The PDK used here is IHP SG13G2 with a modified .lib file: the timing, capacitance and power values were changed, while the .lef, .gds and wire RC files are unchanged. All results below are for the modified .lib, and differ from what the original PDK gives.

File: config.mk
export PLATFORM = ihp-sg13g2
export DESIGN_NAME = cmp_share_arbiter
export DESIGN_NICKNAME = d
export VERILOG_FILES = /design/src/rtl/cmp_share_arbiter.sv
export SDC_FILE = /design/constraint.sdc
export NUM_CORES = 1
export LEC_CHECK = 0
export BUFFER_PORTS_ARGS = -buffer_cell sg13g2_buf_2
export CORE_MARGIN = 20
export CORE_UTILIZATION = 56
export CTS_BUF_LIST = sg13g2_buf_8
export DETAILED_ROUTE_END_ITERATION = 10
export LIB_FILES = /design/modified/sg13g2_stdcell_typ_1p20V_25C.lib
export PLACE_DENSITY = 0.92
export SLEW_MARGIN = 20
export SYNTH_ARGS = -nofsm -noshare
export SYNTH_HDL_FRONTEND = slang
export SYNTH_SLANG_ARGS = --single-unit
File: constraint.sdc
create_clock -name clk -period 4.45 [get_ports clk]
set_input_delay 0.445 -clock clk [delete_from_list [all_inputs] [get_ports clk]]
set_output_delay 0.445 -clock clk [all_outputs]
set_load 0.02 [all_outputs]
File: src/rtl/cmp_share_arbiter.sv
// Round-robin arbiter sharing one registered signed/unsigned magnitude comparator
// among NREQ requesters. Define CMP_SHARE_ARB_STATS_EN to add saturating result counters.
module cmp_share_arbiter #(
    parameter int NREQ = 4,
    parameter int W    = 3
) (
    input  logic              clk,
    input  logic              rst,
    input  logic [NREQ-1:0]   req_valid,
    output logic [NREQ-1:0]   req_ready,
    input  logic [NREQ*W-1:0] req_a,
    input  logic [NREQ*W-1:0] req_b,
    input  logic [NREQ-1:0]   req_signed,
    output logic [NREQ-1:0]   rsp_valid,
    input  logic [NREQ-1:0]   rsp_ready,
    output logic [2:0]        rsp_o,
    output logic              busy
`ifdef CMP_SHARE_ARB_STATS_EN
    ,
    output logic [15:0]       cnt_lt,
    output logic [15:0]       cnt_eq,
    output logic [15:0]       cnt_gt
`endif
);

    localparam int IW = (NREQ > 1) ? $clog2(NREQ) : 1;

    typedef enum logic [1:0] {
        IDLE = 2'd0,
        CMP  = 2'd1,
        RESP = 2'd2
    } state_t;

    state_t          state_r;
    logic [IW-1:0]   ptr_r;
    logic [IW-1:0]   g_r;
    logic [W-1:0]    a_r;
    logic [W-1:0]    b_r;
    logic            sgn_r;
    logic [2:0]      rsp_o_r;
    logic [NREQ-1:0] rsp_valid_r;
    logic            busy_r;

    logic [NREQ-1:0] gnt_s;
    logic [IW-1:0]   gnt_idx_s;
    logic            found_s;
    logic [IW:0]     sum_s;
    logic [IW-1:0]   cand_s;
    logic            resp_hs_s;

    // Flipping the MSB maps two's-complement order onto unsigned order.
    function automatic logic [2:0] cmp_f(input logic [W-1:0] a, input logic [W-1:0] b,
                                         input logic s);
        logic [W-1:0] x;
        logic [W-1:0] y;
        x = a ^ {s, {(W-1){1'b0}}};
        y = b ^ {s, {(W-1){1'b0}}};
        if (x < y) begin
            return 3'b100;
        end else if (x == y) begin
            return 3'b010;
        end else begin
            return 3'b001;
        end
    endfunction

    function automatic logic [15:0] sat_inc(input logic [15:0] c);
        return (c == 16'hFFFF) ? c : c + 16'd1;
    endfunction

    // Round-robin pick: first valid requester after the pointer, wrapping.
    always_comb begin
        gnt_s     = '0;
        gnt_idx_s = '0;
        found_s   = 1'b0;
        sum_s     = '0;
        cand_s    = '0;
        for (int k = 1; k <= NREQ; k++) begin
            sum_s = {1'b0, ptr_r} + (IW+1)'(k);
            if (sum_s >= (IW+1)'(NREQ)) begin
                cand_s = IW'(sum_s - (IW+1)'(NREQ));
            end else begin
                cand_s = IW'(sum_s);
            end
            if (!found_s && req_valid[cand_s]) begin
                found_s   = 1'b1;
                gnt_idx_s = cand_s;
            end else begin
                found_s   = found_s;
            end
        end
        if (found_s) begin
            gnt_s[gnt_idx_s] = 1'b1;
        end else begin
            gnt_s = '0;
        end
    end

    // Accept strobe is only offered while idle and out of reset.
    always_comb begin
        if ((state_r == IDLE) && !rst) begin
            req_ready = gnt_s;
        end else begin
            req_ready = '0;
        end
    end

    // Response handshake counts only the granted requester's ready.
    always_comb begin
        if (state_r == RESP) begin
            resp_hs_s = rsp_ready[g_r];
        end else begin
            resp_hs_s = 1'b0;
        end
    end

    // Main sequencer: grant/latch, compare, hold response until accepted.
    always_ff @(posedge clk) begin
        if (rst) begin
            state_r     <= IDLE;
            ptr_r       <= IW'(NREQ - 1);
            g_r         <= '0;
            a_r         <= '0;
            b_r         <= '0;
            sgn_r       <= 1'b0;
            rsp_o_r     <= 3'b000;
            rsp_valid_r <= '0;
            busy_r      <= 1'b0;
        end else begin
            case (state_r)
                IDLE: begin
                    if (found_s) begin
                        g_r     <= gnt_idx_s;
                        a_r     <= req_a[gnt_idx_s*W +: W];
                        b_r     <= req_b[gnt_idx_s*W +: W];
                        sgn_r   <= req_signed[gnt_idx_s];
                        busy_r  <= 1'b1;
                        state_r <= CMP;
                    end else begin
                        state_r <= IDLE;
                    end
                end
                CMP: begin
                    rsp_o_r     <= cmp_f(a_r, b_r, sgn_r);
                    rsp_valid_r <= {{(NREQ-1){1'b0}}, 1'b1} << g_r;
                    state_r     <= RESP;
                end
                RESP: begin
                    if (resp_hs_s) begin
                        rsp_valid_r <= '0;
                        ptr_r       <= g_r;
                        busy_r      <= 1'b0;
                        state_r     <= IDLE;
                    end else begin
                        state_r     <= RESP;
                    end
                end
                default: begin
                    rsp_valid_r <= '0;
                    busy_r      <= 1'b0;
                    state_r     <= IDLE;
                end
            endcase
        end
    end

    assign rsp_o     = rsp_o_r;
    assign rsp_valid = rsp_valid_r;
    assign busy      = busy_r;

`ifdef CMP_SHARE_ARB_STATS_EN
    logic [15:0] cnt_lt_r;
    logic [15:0] cnt_eq_r;
    logic [15:0] cnt_gt_r;

    // Saturating per-result counters, bumped on each accepted response.
    always_ff @(posedge clk) begin
        if (rst) begin
            cnt_lt_r <= 16'd0;
            cnt_eq_r <= 16'd0;
            cnt_gt_r <= 16'd0;
        end else if (resp_hs_s) begin
            case (rsp_o_r)
                3'b100:  cnt_lt_r <= sat_inc(cnt_lt_r);
                3'b010:  cnt_eq_r <= sat_inc(cnt_eq_r);
                3'b001:  cnt_gt_r <= sat_inc(cnt_gt_r);
                default: cnt_lt_r <= cnt_lt_r;
            endcase
        end else begin
            cnt_lt_r <= cnt_lt_r;
        end
    end

    assign cnt_lt = cnt_lt_r;
    assign cnt_eq = cnt_eq_r;
    assign cnt_gt = cnt_gt_r;
`endif

endmodule

File: ihp-sg13g2_excerpts/config.mk
# From ihp-sg13g2/config.mk (excerpt)
# The design's config.mk overrides what is set with ?=.
export DONT_USE_CELLS += \
sg13g2_lgcp_1 \
sg13g2_sighold \
sg13g2_slgcp_1 \
sg13g2_dfrbp_2
export IO_PLACER_V ?= Metal2
export IO_PLACER_H ?= Metal3
export CORE_MARGIN ?= 17.5
export PLACE_DENSITY ?= 0.65
export MIN_ROUTING_LAYER    ?= Metal2
export MAX_ROUTING_LAYER    ?= Metal5
File: ihp-sg13g2_excerpts/tech.lef
# From ihp-sg13g2/lef/sg13g2_tech.lef (excerpt)
LAYER Metal2
  TYPE ROUTING ;
  DIRECTION VERTICAL ;
  PITCH 0.48 ;
  WIDTH 0.20 ;
END Metal2
LAYER Metal3
  TYPE ROUTING ;
  DIRECTION HORIZONTAL ;
  PITCH 0.42 ;
  WIDTH 0.20 ;
END Metal3
LAYER Metal4
  TYPE ROUTING ;
  DIRECTION VERTICAL ;
  PITCH 0.48 ;
  WIDTH 0.20 ;
END Metal4
LAYER Metal5
  TYPE ROUTING ;
  DIRECTION HORIZONTAL ;
  PITCH 0.42 ;
  WIDTH 0.20 ;
END Metal5
# From ihp-sg13g2/lef/sg13g2_stdcell.lef (excerpt)
SITE CoreSite
  CLASS CORE ;
  SIZE 0.48 BY 3.78 ;
END CoreSite
File: ihp-sg13g2_excerpts/setRC.tcl
# From ihp-sg13g2/setRC.tcl (excerpt)
# kohm/um and pF/um, for estimates until the routed wires are extracted.
set_layer_rc -layer Metal2 -resistance 2.53519E-03 -capacitance 1.69121E-04
set_layer_rc -layer Metal3 -resistance 1.54329E-03 -capacitance 1.82832E-04
set_layer_rc -layer Metal4 -resistance 6.31424E-04 -capacitance 1.66454E-04
set_layer_rc -layer Metal5 -resistance 6.84051E-04 -capacitance 8.57431E-05
set_wire_rc -signal -resistance 2.07259E-03 -capacitance 1.73072E-04
set_wire_rc -clock -resistance 2.48603E-03 -capacitance 1.44812E-04
File: ihp-sg13g2_excerpts/modified/cells.lib
/* Modified .lib (not the original IHP SG13G2 values) */
/* An excerpt, not the whole library; the values are the modified ones that the flow read. Cells:
   for some kinds of gate, the type with the most total area after synthesis of the first run. Some
   cells of the worst setup path after layout of the first run are included. Some of that path's
   arcs have their delay table, with only the index points near the path's slews and loads. Where
   several tables fit an arc's edges, the slowest sets its delay; tables that set no delay on this
   path are left out. The other tables are samples, cut to their first index points. Other cells,
   attributes and tables are omitted. */
/* /design/modified/sg13g2_stdcell_typ_1p20V_25C.lib (modified) */
library (sg13g2_stdcell_typ_1p20V_25C) {
  delay_model : table_lookup;
  capacitive_load_unit (1,pf);
  leakage_power_unit : "1pW";
  time_unit : "1ns";
  voltage_unit : "1V";
  input_threshold_pct_fall : 50;
  input_threshold_pct_rise : 50;
  nom_voltage : 1.2;
  output_threshold_pct_fall : 50;
  output_threshold_pct_rise : 50;
  slew_lower_threshold_pct_fall : 20;
  slew_lower_threshold_pct_rise : 20;
  slew_upper_threshold_pct_fall : 80;
  slew_upper_threshold_pct_rise : 80;
  power_lut_template (POWER_7x7ds1) {
    variable_1 : input_transition_time;
    variable_2 : total_output_net_capacitance;
  }
  lu_table_template (TIMING_DELAY_7x7ds1) {
    variable_1 : input_net_transition;
    variable_2 : total_output_net_capacitance;
  }
  power_lut_template (passive_POWER_7x1ds1) {
    variable_1 : input_transition_time;
  }
  cell (sg13g2_a21o_1) {
    area : 12.7008;
    pin (X) {
      direction : "output";
      function : "((A1*A2)+B1)";
      max_capacitance : 0.3;
      timing () {
        related_pin : "A2";
        timing_sense : positive_unate;
        timing_type : combinational;
        when : "!B1";
        cell_fall (TIMING_DELAY_7x7ds1) {
          index_1 ("0.0186, 0.0966");
          index_2 ("0.001, 0.0234");
          values ( \
            "0.135747, 0.222795", \
            "0.177935, 0.265872" \
          );
        }
      }
    }
    pin (A1) {
      direction : "input";
      capacitance : 0.00307087;
    }
    pin (A2) {
      direction : "input";
      capacitance : 0.00317229;
    }
    pin (B1) {
      direction : "input";
      capacitance : 0.00297374;
    }
  }
  cell (sg13g2_a221oi_1) {
    area : 14.5152;
    cell_leakage_power : 86.8208;
    pin (Y) {
      direction : "output";
      function : "!((A1*A2)+(B1*B2)+C1)";
      max_capacitance : 0.3;
      timing () {
        related_pin : "B1";
        timing_sense : negative_unate;
        timing_type : combinational;
        when : "(A1 * !A2 * B2 * !C1)";
        cell_rise (TIMING_DELAY_7x7ds1) {
          index_1 ("0.0186, 0.0966");
          index_2 ("0.039, 0.0648, 0.108");
          values ( \
            "0.585612, 0.892276, 1.40528", \
            "0.626538, 0.934035, 1.44747" \
          );
        }
      }
    }
    pin (A1) {
      direction : "input";
      capacitance : 0.0033522;
    }
    pin (A2) {
      direction : "input";
      capacitance : 0.00339279;
    }
    pin (B1) {
      direction : "input";
      capacitance : 0.00330472;
    }
    pin (B2) {
      direction : "input";
      capacitance : 0.00341327;
    }
    pin (C1) {
      direction : "input";
      capacitance : 0.00322717;
    }
  }
  cell (sg13g2_and2_1) {
    area : 9.072;
    cell_leakage_power : 86.6943;
    pin (X) {
      direction : "output";
      function : "(A*B)";
      max_capacitance : 0.3;
    }
    pin (A) {
      direction : "input";
      capacitance : 0.00284767;
    }
    pin (B) {
      direction : "input";
      capacitance : 0.00284045;
    }
  }
  cell (sg13g2_and4_1) {
    area : 14.5152;
    pin (X) {
      direction : "output";
      function : "(A*B*C*D)";
      max_capacitance : 0.3;
      timing () {
        related_pin : "C";
        timing_sense : positive_unate;
        timing_type : combinational;
        cell_rise (TIMING_DELAY_7x7ds1) {
          index_1 ("0.174, 0.3294");
          index_2 ("0.001, 0.0234");
          values ( \
            "0.239374, 0.348575", \
            "0.283195, 0.39647" \
          );
        }
      }
    }
    pin (A) {
      direction : "input";
      capacitance : 0.00265414;
    }
    pin (B) {
      direction : "input";
      capacitance : 0.00279528;
    }
    pin (C) {
      direction : "input";
      capacitance : 0.00279013;
    }
    pin (D) {
      direction : "input";
      capacitance : 0.00279905;
    }
  }
  cell (sg13g2_buf_1) {
    area : 7.2576;
    pin (X) {
      direction : "output";
      function : "A";
      max_capacitance : 0.3;
      timing () {
        related_pin : "A";
        timing_sense : positive_unate;
        timing_type : combinational;
        cell_rise (TIMING_DELAY_7x7ds1) {
          index_1 ("0.3294, 0.6408, 1.263");
          index_2 ("0.0234, 0.039");
          values ( \
            "0.403381, 0.48991", \
            "0.495526, 0.581313", \
            "0.627192, 0.712824" \
          );
        }
      }
    }
    pin (A) {
      direction : "input";
      capacitance : 0.00248973;
    }
  }
  cell (sg13g2_buf_16) {
    area : 45.36;
    cell_leakage_power : 512.594;
    pin (X) {
      direction : "output";
      function : "A";
      max_capacitance : 4.8;
    }
    pin (A) {
      direction : "input";
      capacitance : 0.0187549;
    }
  }
  cell (sg13g2_buf_2) {
    area : 9.072;
    pin (X) {
      direction : "output";
      function : "A";
      max_capacitance : 0.6;
      timing () {
        related_pin : "A";
        timing_sense : positive_unate;
        timing_type : combinational;
        cell_rise (TIMING_DELAY_7x7ds1) {
          index_1 ("0.0186, 0.0966");
          index_2 ("0.001, 0.0468, 0.078");
          values ( \
            "0.111576, 0.251142, 0.338234", \
            "0.186082, 0.327799, 0.414796" \
          );
        }
      }
    }
    pin (A) {
      direction : "input";
      capacitance : 0.00288119;
    }
  }
  cell (sg13g2_dfrbpq_1) {
    area : 48.9888;
    cell_leakage_power : 193.996;
    pin (Q) {
      direction : "output";
      function : "IQ";
      max_capacitance : 0.3;
      timing () {
        related_pin : "CLK";
        timing_sense : non_unate;
        timing_type : rising_edge;
        cell_rise (TIMING_DELAY_7x7ds1) {
          index_1 ("0.0186, 0.0966, 0.174");
          index_2 ("0.001, 0.0234");
          values ( \
            "0.190701, 0.270298", \
            "0.236537, 0.316836", \
            "0.267853, 0.348005" \
          );
        }
      }
    }
    pin (CLK) {
      direction : "input";
      capacitance : 0.00409913;
      internal_power () {
        rise_power (passive_POWER_7x1ds1) {
          index_1 ("0.0186, 0.0966, 0.174");
          values ( \
            "0.0100526, 0.00970106, 0.00972508" \
          );
        }
      }
    }
    pin (D) {
      direction : "input";
      capacitance : 0.00210104;
    }
    pin (RESET_B) {
      direction : "input";
      capacitance : 0.00752826;
    }
    ff (IQ,IQN) {
      clear : "RESET_B'";
      clocked_on : "CLK";
      next_state : "D";
    }
  }
  cell (sg13g2_inv_1) {
    area : 5.4432;
    cell_leakage_power : 32.1316;
    pin (Y) {
      direction : "output";
      function : "!(A)";
      max_capacitance : 0.3;
      timing () {
        related_pin : "A";
        timing_sense : negative_unate;
        timing_type : combinational;
        cell_rise (TIMING_DELAY_7x7ds1) {
          index_1 ("0.0186, 0.0966");
          index_2 ("0.001, 0.0234");
          values ( \
            "0.0363995, 0.150268", \
            "0.0705051, 0.225461" \
          );
        }
      }
      internal_power () {
        related_pin : "A";
        rise_power (POWER_7x7ds1) {
          index_1 ("0.0186, 0.0966, 0.174");
          index_2 ("0.001, 0.0234");
          values ( \
            "0.00107804, 0.0013863", \
            "0.00107772, 0.0012147", \
            "0.00120799, 0.00117516" \
          );
        }
      }
    }
    pin (A) {
      direction : "input";
      capacitance : 0.00364166;
    }
  }
  cell (sg13g2_mux2_2) {
    area : 19.9584;
    cell_leakage_power : 170.111;
    pin (X) {
      direction : "output";
      function : "(!S*A0)+(S*A1)";
      max_capacitance : 0.6;
      timing () {
        related_pin : "A0";
        timing_sense : positive_unate;
        timing_type : combinational;
        cell_rise (TIMING_DELAY_7x7ds1) {
          index_1 ("0.0186, 0.0966");
          index_2 ("0.001, 0.0468, 0.078");
          values ( \
            "0.142218, 0.265064, 0.334919", \
            "0.201749, 0.325301, 0.395041" \
          );
        }
      }
      internal_power () {
        related_pin : "S";
        rise_power (POWER_7x7ds1) {
          index_1 ("0.0186, 0.0966, 0.174");
          index_2 ("0.001, 0.0468, 0.078");
          values ( \
            "0.00949598, 0.0100664, 0.0101299", \
            "0.00947185, 0.010002, 0.0100515", \
            "0.00951529, 0.00988351, 0.0099641" \
          );
        }
      }
    }
    pin (A0) {
      direction : "input";
      capacitance : 0.00396407;
    }
    pin (A1) {
      direction : "input";
      capacitance : 0.00411164;
    }
    pin (S) {
      direction : "input";
      capacitance : 0.00721032;
    }
  }
  cell (sg13g2_nand2_1) {
    area : 7.2576;
    cell_leakage_power : 56.0595;
    pin (Y) {
      direction : "output";
      function : "!(A*B)";
      max_capacitance : 0.3;
    }
    pin (A) {
      direction : "input";
      capacitance : 0.00337654;
    }
    pin (B) {
      direction : "input";
      capacitance : 0.0034844;
    }
  }
  cell (sg13g2_nand2_2) {
    area : 10.8864;
    pin (Y) {
      direction : "output";
      function : "!(A*B)";
      max_capacitance : 0.6;
      timing () {
        related_pin : "B";
        timing_sense : negative_unate;
        timing_type : combinational;
        cell_fall (TIMING_DELAY_7x7ds1) {
          index_1 ("0.0966, 0.174");
          index_2 ("0.001, 0.0468");
          values ( \
            "0.112417, 0.3335", \
            "0.138624, 0.395338" \
          );
        }
      }
    }
    pin (A) {
      direction : "input";
      capacitance : 0.0065422;
    }
    pin (B) {
      direction : "input";
      capacitance : 0.00668436;
    }
  }
  cell (sg13g2_nor2_1) {
    area : 7.2576;
    cell_leakage_power : 43.9495;
    pin (Y) {
      direction : "output";
      function : "!(A+B)";
      max_capacitance : 0.3;
      timing () {
        related_pin : "A";
        timing_sense : negative_unate;
        timing_type : combinational;
        cell_rise (TIMING_DELAY_7x7ds1) {
          index_1 ("0.0186, 0.0966, 0.174");
          index_2 ("0.001, 0.0234");
          values ( \
            "0.0524349, 0.216146", \
            "0.0820133, 0.25505", \
            "0.098085, 0.288995" \
          );
        }
      }
    }
    pin (A) {
      direction : "input";
      capacitance : 0.00319271;
    }
    pin (B) {
      direction : "input";
      capacitance : 0.00306501;
    }
  }
  cell (sg13g2_o21ai_1) {
    area : 9.072;
    cell_leakage_power : 56.988;
    pin (Y) {
      direction : "output";
      function : "!((A1+A2)*B1)";
      max_capacitance : 0.3;
      timing () {
        related_pin : "A1";
        timing_sense : negative_unate;
        timing_type : combinational;
        cell_rise (TIMING_DELAY_7x7ds1) {
          index_1 ("0.0186, 0.0966");
          index_2 ("0.001, 0.0234");
          values ( \
            "0.104941, 0.351094", \
            "0.149697, 0.40197" \
          );
        }
      }
    }
    pin (A1) {
      direction : "input";
      capacitance : 0.00482132;
    }
    pin (A2) {
      direction : "input";
      capacitance : 0.00477706;
    }
    pin (B1) {
      direction : "input";
      capacitance : 0.00458977;
    }
  }
  cell (sg13g2_or2_1) {
    area : 9.072;
    cell_leakage_power : 58.5964;
    pin (X) {
      direction : "output";
      function : "(A+B)";
      max_capacitance : 0.3;
      timing () {
        related_pin : "A";
        timing_sense : positive_unate;
        timing_type : combinational;
        cell_rise (TIMING_DELAY_7x7ds1) {
          index_1 ("0.0186, 0.0966, 0.174");
          index_2 ("0.001, 0.0234");
          values ( \
            "0.0800407, 0.173724", \
            "0.132813, 0.22724", \
            "0.166846, 0.262507" \
          );
        }
      }
    }
    pin (A) {
      direction : "input";
      capacitance : 0.0033575;
    }
    pin (B) {
      direction : "input";
      capacitance : 0.00312408;
    }
  }
  cell (sg13g2_tiehi) {
    area : 7.2576;
    cell_leakage_power : 35.4203;
    pin (L_HI) {
      direction : "output";
      function : "1";
    }
  }
  cell (sg13g2_xnor2_1) {
    area : 14.5152;
    cell_leakage_power : 122.703;
    pin (Y) {
      direction : "output";
      function : "!(A^B)";
      max_capacitance : 0.3;
      timing () {
        related_pin : "A";
        timing_sense : non_unate;
        timing_type : combinational;
        cell_rise (TIMING_DELAY_7x7ds1) {
          index_1 ("0.0186, 0.0966, 0.174");
          index_2 ("0.001, 0.0234");
          values ( \
            "0.0935613, 0.320634", \
            "0.140933, 0.375963", \
            "0.170361, 0.423751" \
          );
        }
      }
    }
    pin (A) {
      direction : "input";
      capacitance : 0.00837647;
    }
    pin (B) {
      direction : "input";
      capacitance : 0.00758158;
    }
  }
}
Results with the modified .lib:
# ---- Cells and area after synthesis of the first run, for the excerpt's cell types
# cell_type n total_area_um2
set synth_cells_by_type {}
lappend synth_cells_by_type {dfrbpq_1 21 1028.8}
lappend synth_cells_by_type {inv_1 34 185.1}
lappend synth_cells_by_type {mux2_2 9 179.6}
lappend synth_cells_by_type {a221oi_1 10 145.2}
lappend synth_cells_by_type {o21ai_1 13 117.9}
lappend synth_cells_by_type {nand2_1 12 87.1}
lappend synth_cells_by_type {nor2_1 12 87.1}
lappend synth_cells_by_type {and2_1 5 45.4}
lappend synth_cells_by_type {buf_16 1 45.4}
lappend synth_cells_by_type {xnor2_1 2 29.0}
lappend synth_cells_by_type {a21o_1 2 25.4}
lappend synth_cells_by_type {buf_1 3 21.8}
lappend synth_cells_by_type {or2_1 2 18.1}
lappend synth_cells_by_type {and4_1 1 14.5}
lappend synth_cells_by_type {nand2_2 1 10.9}
lappend synth_cells_by_type {tiehi 1 7.3}
lappend synth_cells_by_type {{types not in the excerpt (15)} 45 527.9}
lappend synth_cells_by_type {total 174 2576.3}

# ---- Cell delays on the worst setup path of the routed design of the first run
# Extracted parasitics: loads include the wires, and delays are computed at the effective capacitance, not at the whole load.
dict set report layout_path_start {
  path_kind {input -> output}
  input_arrival_ns 0.4450
}
# cell_type arc edge_in_out wire_delay_in_ns in_slew_ns output_load_pF arc_delay_ns
set layout_arcs {}
lappend layout_arcs {buf_2 {A -> X} {rise -> rise} 0.0001 0.0002 0.0266 0.1714}
lappend layout_arcs {nand2_2 {B -> Y} {rise -> fall} 0.0003 0.1252 0.0039 0.1370}
lappend layout_arcs {a21o_1 {A2 -> X} {fall -> fall} 0.0000 0.0860 0.0042 0.1848}
lappend layout_arcs {a221oi_1 {B1 -> Y} {fall -> rise} 0.0000 0.0416 0.0627 0.8790}
lappend layout_arcs {buf_1 {A -> X} {rise -> rise} 0.0013 1.1085 0.0270 0.6138}
lappend layout_arcs {and4_1 {C -> X} {rise -> rise} 0.0008 0.2522 0.0054 0.2831}
lappend layout_arcs {buf_2 {A -> X} {rise -> rise} 0.0001 0.0692 0.0266 0.2383}
dict set report layout_capture {
  t_arrival_ns 2.9553
  required_ns 4.0050
  path_slack_ns 1.0497
}

Results with the modified .lib:
==> results of run 1 <==
per-layer routing:
metal | global-route usage [%] | share of wire [%]
Metal4 | 0 | 2.0
Metal3 | 10.14 | 42
Metal5 | 0 | 0
Metal2 | 17.03 | 56
layout make-up:
type | count | share of cell area (%)
multi-input combinational | 113 | 38.94
sequential | 21 | 31.68
timing repair buffer | 54 | 14.86
inverter | 34 | 5.698
tie | 21 | 4.693
clock buffer | 5 | 3.631
clock inverter | 3 | 0.5028
cells by family (layout without fill, tap and decap cells):
kind of cell    Yosys count  in the layout  share of synthesized area (%)
buf+inv                  39             96                          10.70
mux                      15             15                          11.97
compound gates           37             37                          15.63
flops                    21             21                          39.93
other cells               1             21                         0.2817
simple gates             59             59                          20.35
xor+xnor                  2              2                          1.127
metrics by stage:
step | hold WS (ns) | power (mW)
2_1_floorplan | 0.4523 | 0.3374
3_3_place_gp | 0.3956 | 0.3621
3_5_place_dp | 0.4006 | 0.3658
4_1_cts | 0.3614 | 0.4784
5_1_grt | 0.3614 | 0.4994
6_report | 0.3750 | 0.4762
power by group:
part / internal (mW) / switching [mW] / total [mW]
clock network: 0.0550 / 0.0585 / 0.113
logic: 0.0336 / 0.0620 / 0.0956
registers: 0.252 / 0.0152 / 0.267
worst max-delay path: cells and delay by family:
family,cells,cell delay [ns]
AO/OA/AOI/OAI,2,1.06
AND/OR/NAND/NOR,2,0.42
buffers and inverters,3,1.02
flip-flops by register name (all words and copies together) (netlist names):
name / flops
b_r: 3
rsp_o: 3
state_r: 2
rsp_valid: 4
busy: 1
a_r: 3
sgn_r: 1
ptr_r: 2
g_r: 2
path summary, 6_finish.rpt:
| kind | depth (start not counted) | slack (ns) | endpoint |
|---|---|---|---|
| max reg2reg | 6 | 1.39 | b_r[2] |
| min | 2 | 0.37 | rsp_o[2] |
| max | 7 | 1.05 | req_ready[2] |
| min reg2reg | 2 | 0.42 | rsp_o[1] |
synthesized netlist by cell type, drive strengths merged:
cell    number
inv         34
nand3b       2
dfrbpq      21
and2         5
nor2        12
a21o         2
and3         1
or2          2
and4         1
nor2b        5
nand3        4
tiehi        1
nand4        1
buf          5
a22oi        3
nand2b       8
a21oi        9
mux4         1
mux2        14
or4          1
a221oi      10
nor3         2
nor4         1
o21ai       13
or3          1
nand2       13
xnor2        2
==> results.toml, run 1 <==
[outcome]
outcome = "finished clean"

[detailed_routing]
ant_nets = 0
vias = 1315
avgViaCountPerCell = 5.239
wl_per_cell_um = 20.31
dr_wl_metal4_um = 102
drtPass1Iterations = 4
route.final.wire_length_um = 5098
drcViolationCount = 0
drtIter0Drc = 70
metal3_length_um = 2161
wl_metal2_um = 2834

[sta]
tightest_slew_ns = 1.108
drv_slew = 0
final_hold_viol_count = 0
clock_skew_ns = 0.004189
max_slew_margin_pct = 55.79
drv_fanout = 0
setup_tns_ns = 0
setup_viol = 0
finalCriticalPeriod_ns = 3.400
fin_crit_sh_pct = 76.41
max_freq_ghz = 0.2941
rsz0062_at_grt = "false"
fin_ws_ns = 1.050

[layout]
register_area_sq_um = 1029
final_util_pct = 75.21
mostFrequentLayoutCells = "50 x buf_2, 37 x inv_1, 21 x dfrbpq_1, 21 x tiehi, 13 x o21ai_1"
nFillCells = 220
syn_to_final_growth_pct = 26.06
nets = 288
layout_commonest_cell = "buf_2"
fin_area_sq_um = 3248
diodes = 0
fin_cells = 251
drive_gt1_share_pct = 26.29
multi_input_area_sq_um = 1265

[floorplanning]
fp.dieW_um = 107.8
core_area_sq_um = 4318
dieArea_sq_um = 11630
die_y_um = 107.8
io_pins = 50
rows = 17
nWellTaps = 0
initial_core_util_pct = 59.66

[yosys]
synth_top_area_cell = "dfrbpq_1"
yosysSeqAreaShare_pct = 39.93
syn_inst = 174
avgSynthCellArea_sq_um = 14.81
synth_cell_type_count = 31
synth.area.top_cells = "dfrbpq_1 40%, inv_1 7.2%, mux2_2 7.0%"
synth-seq-cells = 21
yosys_warnings = 1
syn_area_sq_um = 2576
synth_top_area_share_pct = 39.93

[min_path]
worstHoldStart = "rst"
hold_class = "primary input to flip-flop"

[critical_path]
startpoint_type = "primary input"
critPathCaptureType = "primary output"
critPathArrivalTime_ns = 2.96
crit_path_frequent_cell = "buf_2"
r2r_start = "ptr_r[1]"
crit_type = "primary input to primary output"
critPathLaunch = "req_valid[0]"
critPathRequiredTime_ns = 4.01
slowest_stage = "a221oi_1"
path_cells = "buf_2, nand2_2, a21o_1, a221oi_1, buf_1, and4_1, buf_2"
max_stage_delay_ns = 0.88
crit_fanout = 8

[global_routing]
gr-total-overflow = 0
grt_pass1_vias = 1370
antenna_found_initial = 0
track_usage_pct = 6.574
grt_pass1_wl_um = 8265
grt_max_degree = 9

[placed_design]
portBuffers = 49
dp_hpwl_um = 4292
place_area_sq_um = 3114
gp_congestion = 0.5192
pre_cts_slack_ns = 0.9980
placedCellCount = 243

[cts]
cts_resized = 0
cts_root_buf = "buf_8"
h-tree-depth = 2
insertion_delay_ns = 0.32
cts_tree = "built"
cts_num_sinks = 21
clockBufferDepth = 2
cts_made_buffers = 5
clk_pin_slew_ns = 0.06
ctsHoldBuffers = 0
post-cts-setup-buffers = 0

[job]
drv_cap = 0

[power_and_ir_drop]
peakVddDrop_mv = 2.071
power_density_nw_per_um2 = 146.6
leakage_nw = 44.53
Note: power is estimated with default switching activity, not from simulation.
==> run 2, diff against run 1 <==
--- a/config.mk
+++ b/config.mk
@@ -6,12 +6,13 @@
 export NUM_CORES = 1
 export LEC_CHECK = 0
 export BUFFER_PORTS_ARGS = -buffer_cell sg13g2_buf_2
+export CORE_ASPECT_RATIO = 1.2
 export CORE_MARGIN = 20
-export CORE_UTILIZATION = 56
+export CORE_UTILIZATION = 48
 export CTS_BUF_LIST = sg13g2_buf_8
 export DETAILED_ROUTE_END_ITERATION = 10
 export LIB_FILES = /design/modified/sg13g2_stdcell_typ_1p20V_25C.lib
-export PLACE_DENSITY = 0.92
+export PLACE_DENSITY = 0.84
 export SLEW_MARGIN = 20
 export SYNTH_ARGS = -nofsm -noshare
 export SYNTH_HDL_FRONTEND = slang
==> constraint.sdc (replaced) <==
create_clock -name clk -period 2.9 [get_ports clk]
set_input_delay 0.29 -clock clk [delete_from_list [all_inputs] [get_ports clk]]
set_output_delay 0.29 -clock clk [all_outputs]
set_load 0.02 [all_outputs]
Results with the modified .lib:
==> run 2 against run 1 <==
Effect of this change:
- sequential power up 53%
- die area grew 11%
- final cell count is 1.2% higher
- clock-buffer cell count stayed put
- total power is 53% higher
- sequential share of layout area down 0.21 points
- worst setup slack lost 0.66 ns
- flip-flop and latch count did not move
- critical path depth fell by 1
- clock skew decreased by 0.0015 ns
- global-route usage is 0.74 points lower
- via count about the same
==> results.toml, run 2 (synthesized netlist as in run 1, its figures left out) <==
[critical_path]
slowest_stage = "buf_1"
max_stage_delay_ns = 0.41
critPathRequiredTime_ns = 2.61
critPathArrivalTime_ns = 2.23
crit_fanout = 5
cp_num_buf_inv = 2
startpoint_type = "flip-flop"
crit_type = "flip-flop to primary output"
crit_family = "buffers and inverters"
critPathCaptureType = "primary output"
path_cells = "nand2_2, a21o_1, a221oi_1, buf_1, and4_1, buf_2"

[detailed_routing]
highest_layer = "Metal4"
vias = 1316
wl_metal2_um = 2883
metal3_length_um = 2028
drtIter0Drc = 51
wl_per_cell_um = 19.86
ant_nets = 0
route.final.wire_length_um = 5044
avgViaCountPerCell = 5.181
dr_wl_metal4_um = 132
drcViolationCount = 0
drtPass1Iterations = 4

[placed_design]
gp_congestion = 0.5426
dp_hpwl_um = 4260
portBuffers = 49
placedCellCount = 246
place_area_sq_um = 3135
pre_cts_slack_ns = 0.3716

[power_and_ir_drop]
leakage_nw = 70.23
peakVddDrop_mv = 1.888
power_density_nw_per_um2 = 222.9
total_power_uw = 728.9

[layout]
diodes = 0
syn_to_final_growth_pct = 26.90
layout_commonest_cell = "buf_2"
fin_area_sq_um = 3270
register_area_sq_um = 1029
mostFrequentLayoutCells = "50 x buf_2, 37 x inv_1, 21 x dfrbpq_1, 21 x tiehi, 13 x o21ai_1"
nFillCells = 284
fin_cells = 254
final_util_pct = 64.82
largest_register_ffs = 4
nets = 291
multi_input_area_sq_um = 1265
drive_gt1_share_pct = 25.98

[cts]
cts_root_buf = "buf_8"
cts_resized = 0
clk_pin_slew_ns = 0.06
ctsHoldBuffers = 0
post-cts-setup-buffers = 0
cts_num_sinks = 21
cts_tree = "built"
insertion_delay_ns = 0.32
cts_made_buffers = 5
clockBufferDepth = 2
h-tree-depth = 2

[sta]
tightest_slew_ns = 0.4310
fin_ws_ns = 0.3849
rsz0062_at_grt = "false"
setup_viol = 0
setup_tns_ns = 0
finalCriticalPeriod_ns = 2.515
max_slew_margin_pct = 82.81
final_hold_viol_count = 0
max_freq_ghz = 0.3976
fin_hold_ws_ns = 0.2095
drv_fanout = 0
clock_skew_ns = 0.002726
drv_slew = 0
fin_crit_sh_pct = 86.73

[floorplanning]
io_pins = 50
core_area_sq_um = 5044
rows = 20
nWellTaps = 0
fp.dieW_um = 106.9
initial_core_util_pct = 51.08
dieArea_sq_um = 12850
die_y_um = 120.3

[global_routing]
gr-total-overflow = 0
grt_max_degree = 9
grt_pass1_wl_um = 8114
grt_pass1_vias = 1375
antenna_found_initial = 0
track_usage_pct = 5.839

[job]
drv_cap = 0

[outcome]
outcome = "finished clean"

[min_path]
hold_class = "primary input to flip-flop"
-- run 2: cell count changes in the layout (fill, tap and decap cells not counted), sizes merged --
| cell | before | now |
|---|---|---|
| buf | 59 | 62 |
-- run 2: final cells by class --
class | count | area share (%)
clock buffers | 5 | 3.607
clock inverters | 3 | 0.4994
inverters | 34 | 5.660
multi-input cells | 113 | 38.68
flip-flops and latches | 21 | 31.46
tie cells | 21 | 4.661
repair buffers | 57 | 15.43
-- run 2: power breakdown --
part	switching [mW]	internal, mW
logic	0.0918	0.0515
registers	0.0222	0.386
clock network	0.0925	0.0844
total	0.207	0.522
-- run 2: path summary, 6_finish.rpt --
path                  from      endpoint  slack [ns]  cells after the start
setup / recovery  ptr_r[1]  req_ready[2]        0.38                      6
setup reg to reg  ptr_r[1]        a_r[1]        0.52                      6
hold / removal         rst        g_r[1]        0.21                      2
hold reg to reg   rsp_o[1]      rsp_o[1]        0.41                      2
-- run 2: per-layer routing --
layer	up-vias	GRT usage, %
Metal1	740	-
Metal4	0	0
Metal3	23	8.101
Metal5	-	0
Metal2	553	16.24
==> run 3, diff against run 2 <==
--- a/config.mk
+++ b/config.mk
@@ -8,11 +8,11 @@
 export BUFFER_PORTS_ARGS = -buffer_cell sg13g2_buf_2
 export CORE_ASPECT_RATIO = 1.2
 export CORE_MARGIN = 20
-export CORE_UTILIZATION = 48
-export CTS_BUF_LIST = sg13g2_buf_8
+export CORE_UTILIZATION = 47
+export CTS_BUF_LIST = sg13g2_buf_8 sg13g2_buf_16
 export DETAILED_ROUTE_END_ITERATION = 10
 export LIB_FILES = /design/modified/sg13g2_stdcell_typ_1p20V_25C.lib
-export PLACE_DENSITY = 0.84
+export PLACE_DENSITY = 0.83
 export SLEW_MARGIN = 20
 export SYNTH_ARGS = -nofsm -noshare
 export SYNTH_HDL_FRONTEND = slang
Results with the modified .lib:
==> run 3 against run 2 <==
Effect of this change:
- worst setup slack gained 0.073 ns
- via count increased by 0.84%
- global-route usage is 0.074 points higher
- non-clock buffer count is 1 higher
- sequential share of layout area decreased by 0.087 points
- routed wire length rose by 3.6%
- first-iteration DRC count is 12% higher
- flip-flop and latch count did not move
- clock skew increased by 0.0016 ns
- clock power is essentially flat
- critical path type is now flip-flop to flip-flop
- critical endpoint is now a_r[1]
- highest routed layer unchanged
==> results.toml, run 3 (synthesized netlist as in run 1, its figures left out) <==
[layout]
syn_to_final_growth_pct = 27.25
nets = 292
layout_commonest_cell = "buf_2"
mostFrequentLayoutCells = "51 x buf_2, 37 x inv_1, 21 x dfrbpq_1, 21 x tiehi, 13 x o21ai_1"
drive_gt1_share_pct = 26.27
fin_area_sq_um = 3279
diodes = 0
nFillCells = 288
register_area_sq_um = 1029
fin_cells = 255
largest_register_ffs = 4
final_util_pct = 64.54
multi_input_area_sq_um = 1265

[job]
drv_cap = 0

[power_and_ir_drop]
power_density_nw_per_um2 = 223.5
power.switching_uw = 209.8
power_switching_share_pct = 28.64
internal_power_uw = 522.7
seqPwrFrac_pct = 55.9
p_clk_share_pct = 24.4
p_comb_share_pct = 19.7
leakage_nw = 70.78
peakVddDrop_mv = 2.670
total_power_uw = 732.6

[sta]
drv_slew = 0
setup_tns_ns = 0
fin_crit_sh_pct = 84.20
max_freq_ghz = 0.4095
drv_fanout = 0
finalCriticalPeriod_ns = 2.442
fin_hold_ws_ns = 0.2334
tightest_slew_ns = 0.4690
final_hold_viol_count = 0
max_slew_margin_pct = 81.29
rsz0062_at_grt = "false"
setup_viol = 0
clock_skew_ns = 0.004281
fin_ws_ns = 0.4581

[floorplanning]
fp.dieW_um = 107.6
io_pins = 50
dieArea_sq_um = 13030
nWellTaps = 0
rows = 20
initial_core_util_pct = 50.71
core_area_sq_um = 5080
die_y_um = 121.1

[critical_path]
critPathRequiredTime_ns = 3.03
slowest_stage = "buf_2"
startpoint_type = "flip-flop"
max_stage_delay_ns = 0.41
critPathCaptureType = "flip-flop"
critPathArrivalTime_ns = 2.57
path_cells = "nand2_2, a21o_1, a221oi_1, buf_2, buf_2, mux2_2, a221oi_1"
rrSetupSlack_ns = 0.46
crit_type = "flip-flop to flip-flop"
crit_fanout = 8

[detailed_routing]
route.final.wire_length_um = 5228
drtIter0Drc = 57
vias = 1327
drcViolationCount = 0
drtPass1Iterations = 4
avgViaCountPerCell = 5.204
wl_per_cell_um = 20.50
ant_nets = 0

[cts]
h-tree-depth = 2
cts_resized = 0
clockBufferDepth = 2
cts_tree = "built"
insertion_delay_ns = 0.33
post-cts-setup-buffers = 0
cts_made_buffers = 5
clk_pin_slew_ns = 0.07
ctsHoldBuffers = 0
cts_num_sinks = 21
cts_root_buf = "buf_8"

[placed_design]
gp_congestion = 0.5301
placedCellCount = 245
dp_hpwl_um = 4336
place_area_sq_um = 3128
pre_cts_slack_ns = 0.06680
portBuffers = 49

[global_routing]
grt_pass1_wl_um = 8251
grt_max_degree = 9
grt_pass1_vias = 1345
track_usage_pct = 5.913
antenna_found_initial = 0
gr-total-overflow = 0

[outcome]
outcome = "finished clean"

[min_path]
hold_class = "primary input to flip-flop"
## run 3: critical path, delay by kind of cell (launching register included)
family	cells	cell delay [ns]
buf+inv	2	0.76
mux	1	0.38
flops	1	0.30
simple gates	1	0.13
compound gates	3	0.67
## run 3: area by class of cell
| type | count | share of cell area [%] |
|---|---|---|
| Clock buffer | 5 | 3.597 |
| Clock inverter | 3 | 0.4981 |
| Inverter | 34 | 5.645 |
| Multi-Input combinational cell | 113 | 38.57 |
| Sequential cell | 21 | 31.38 |
| Tie cell | 21 | 4.649 |
| Timing Repair Buffer | 58 | 15.66 |
## run 3: final timing paths
path / start / end / cells past startpoint
worst min register to register: rsp_o[1] / rsp_o[1] / 2
worst max-delay path: ptr_r[1] / a_r[1] / 7
worst max register to register: ptr_r[1] / a_r[1] / 7
worst min-delay path: rst / rsp_o[1] / 2
## run 3: metal layers
layer   routed length (um)  GRT usage, %  up-vias
Metal5                   0             0        -
Metal4                  56       0.03768        0
Metal3                2183         8.617       18
Metal2                2988         15.86      566
Metal1                   -             -      743
## run 3: power by group through the flow
stage	logic [mW]	clock network [mW]	registers (mW)
6_report	0.145	0.179	0.409
3_5_place_dp	0.143	0	0.416
3_3_place_gp	0.139	0	0.415
4_1_cts	0.144	0.182	0.409
2_1_floorplan	0.101	0	0.416
5_1_grt	0.163	0.193	0.412
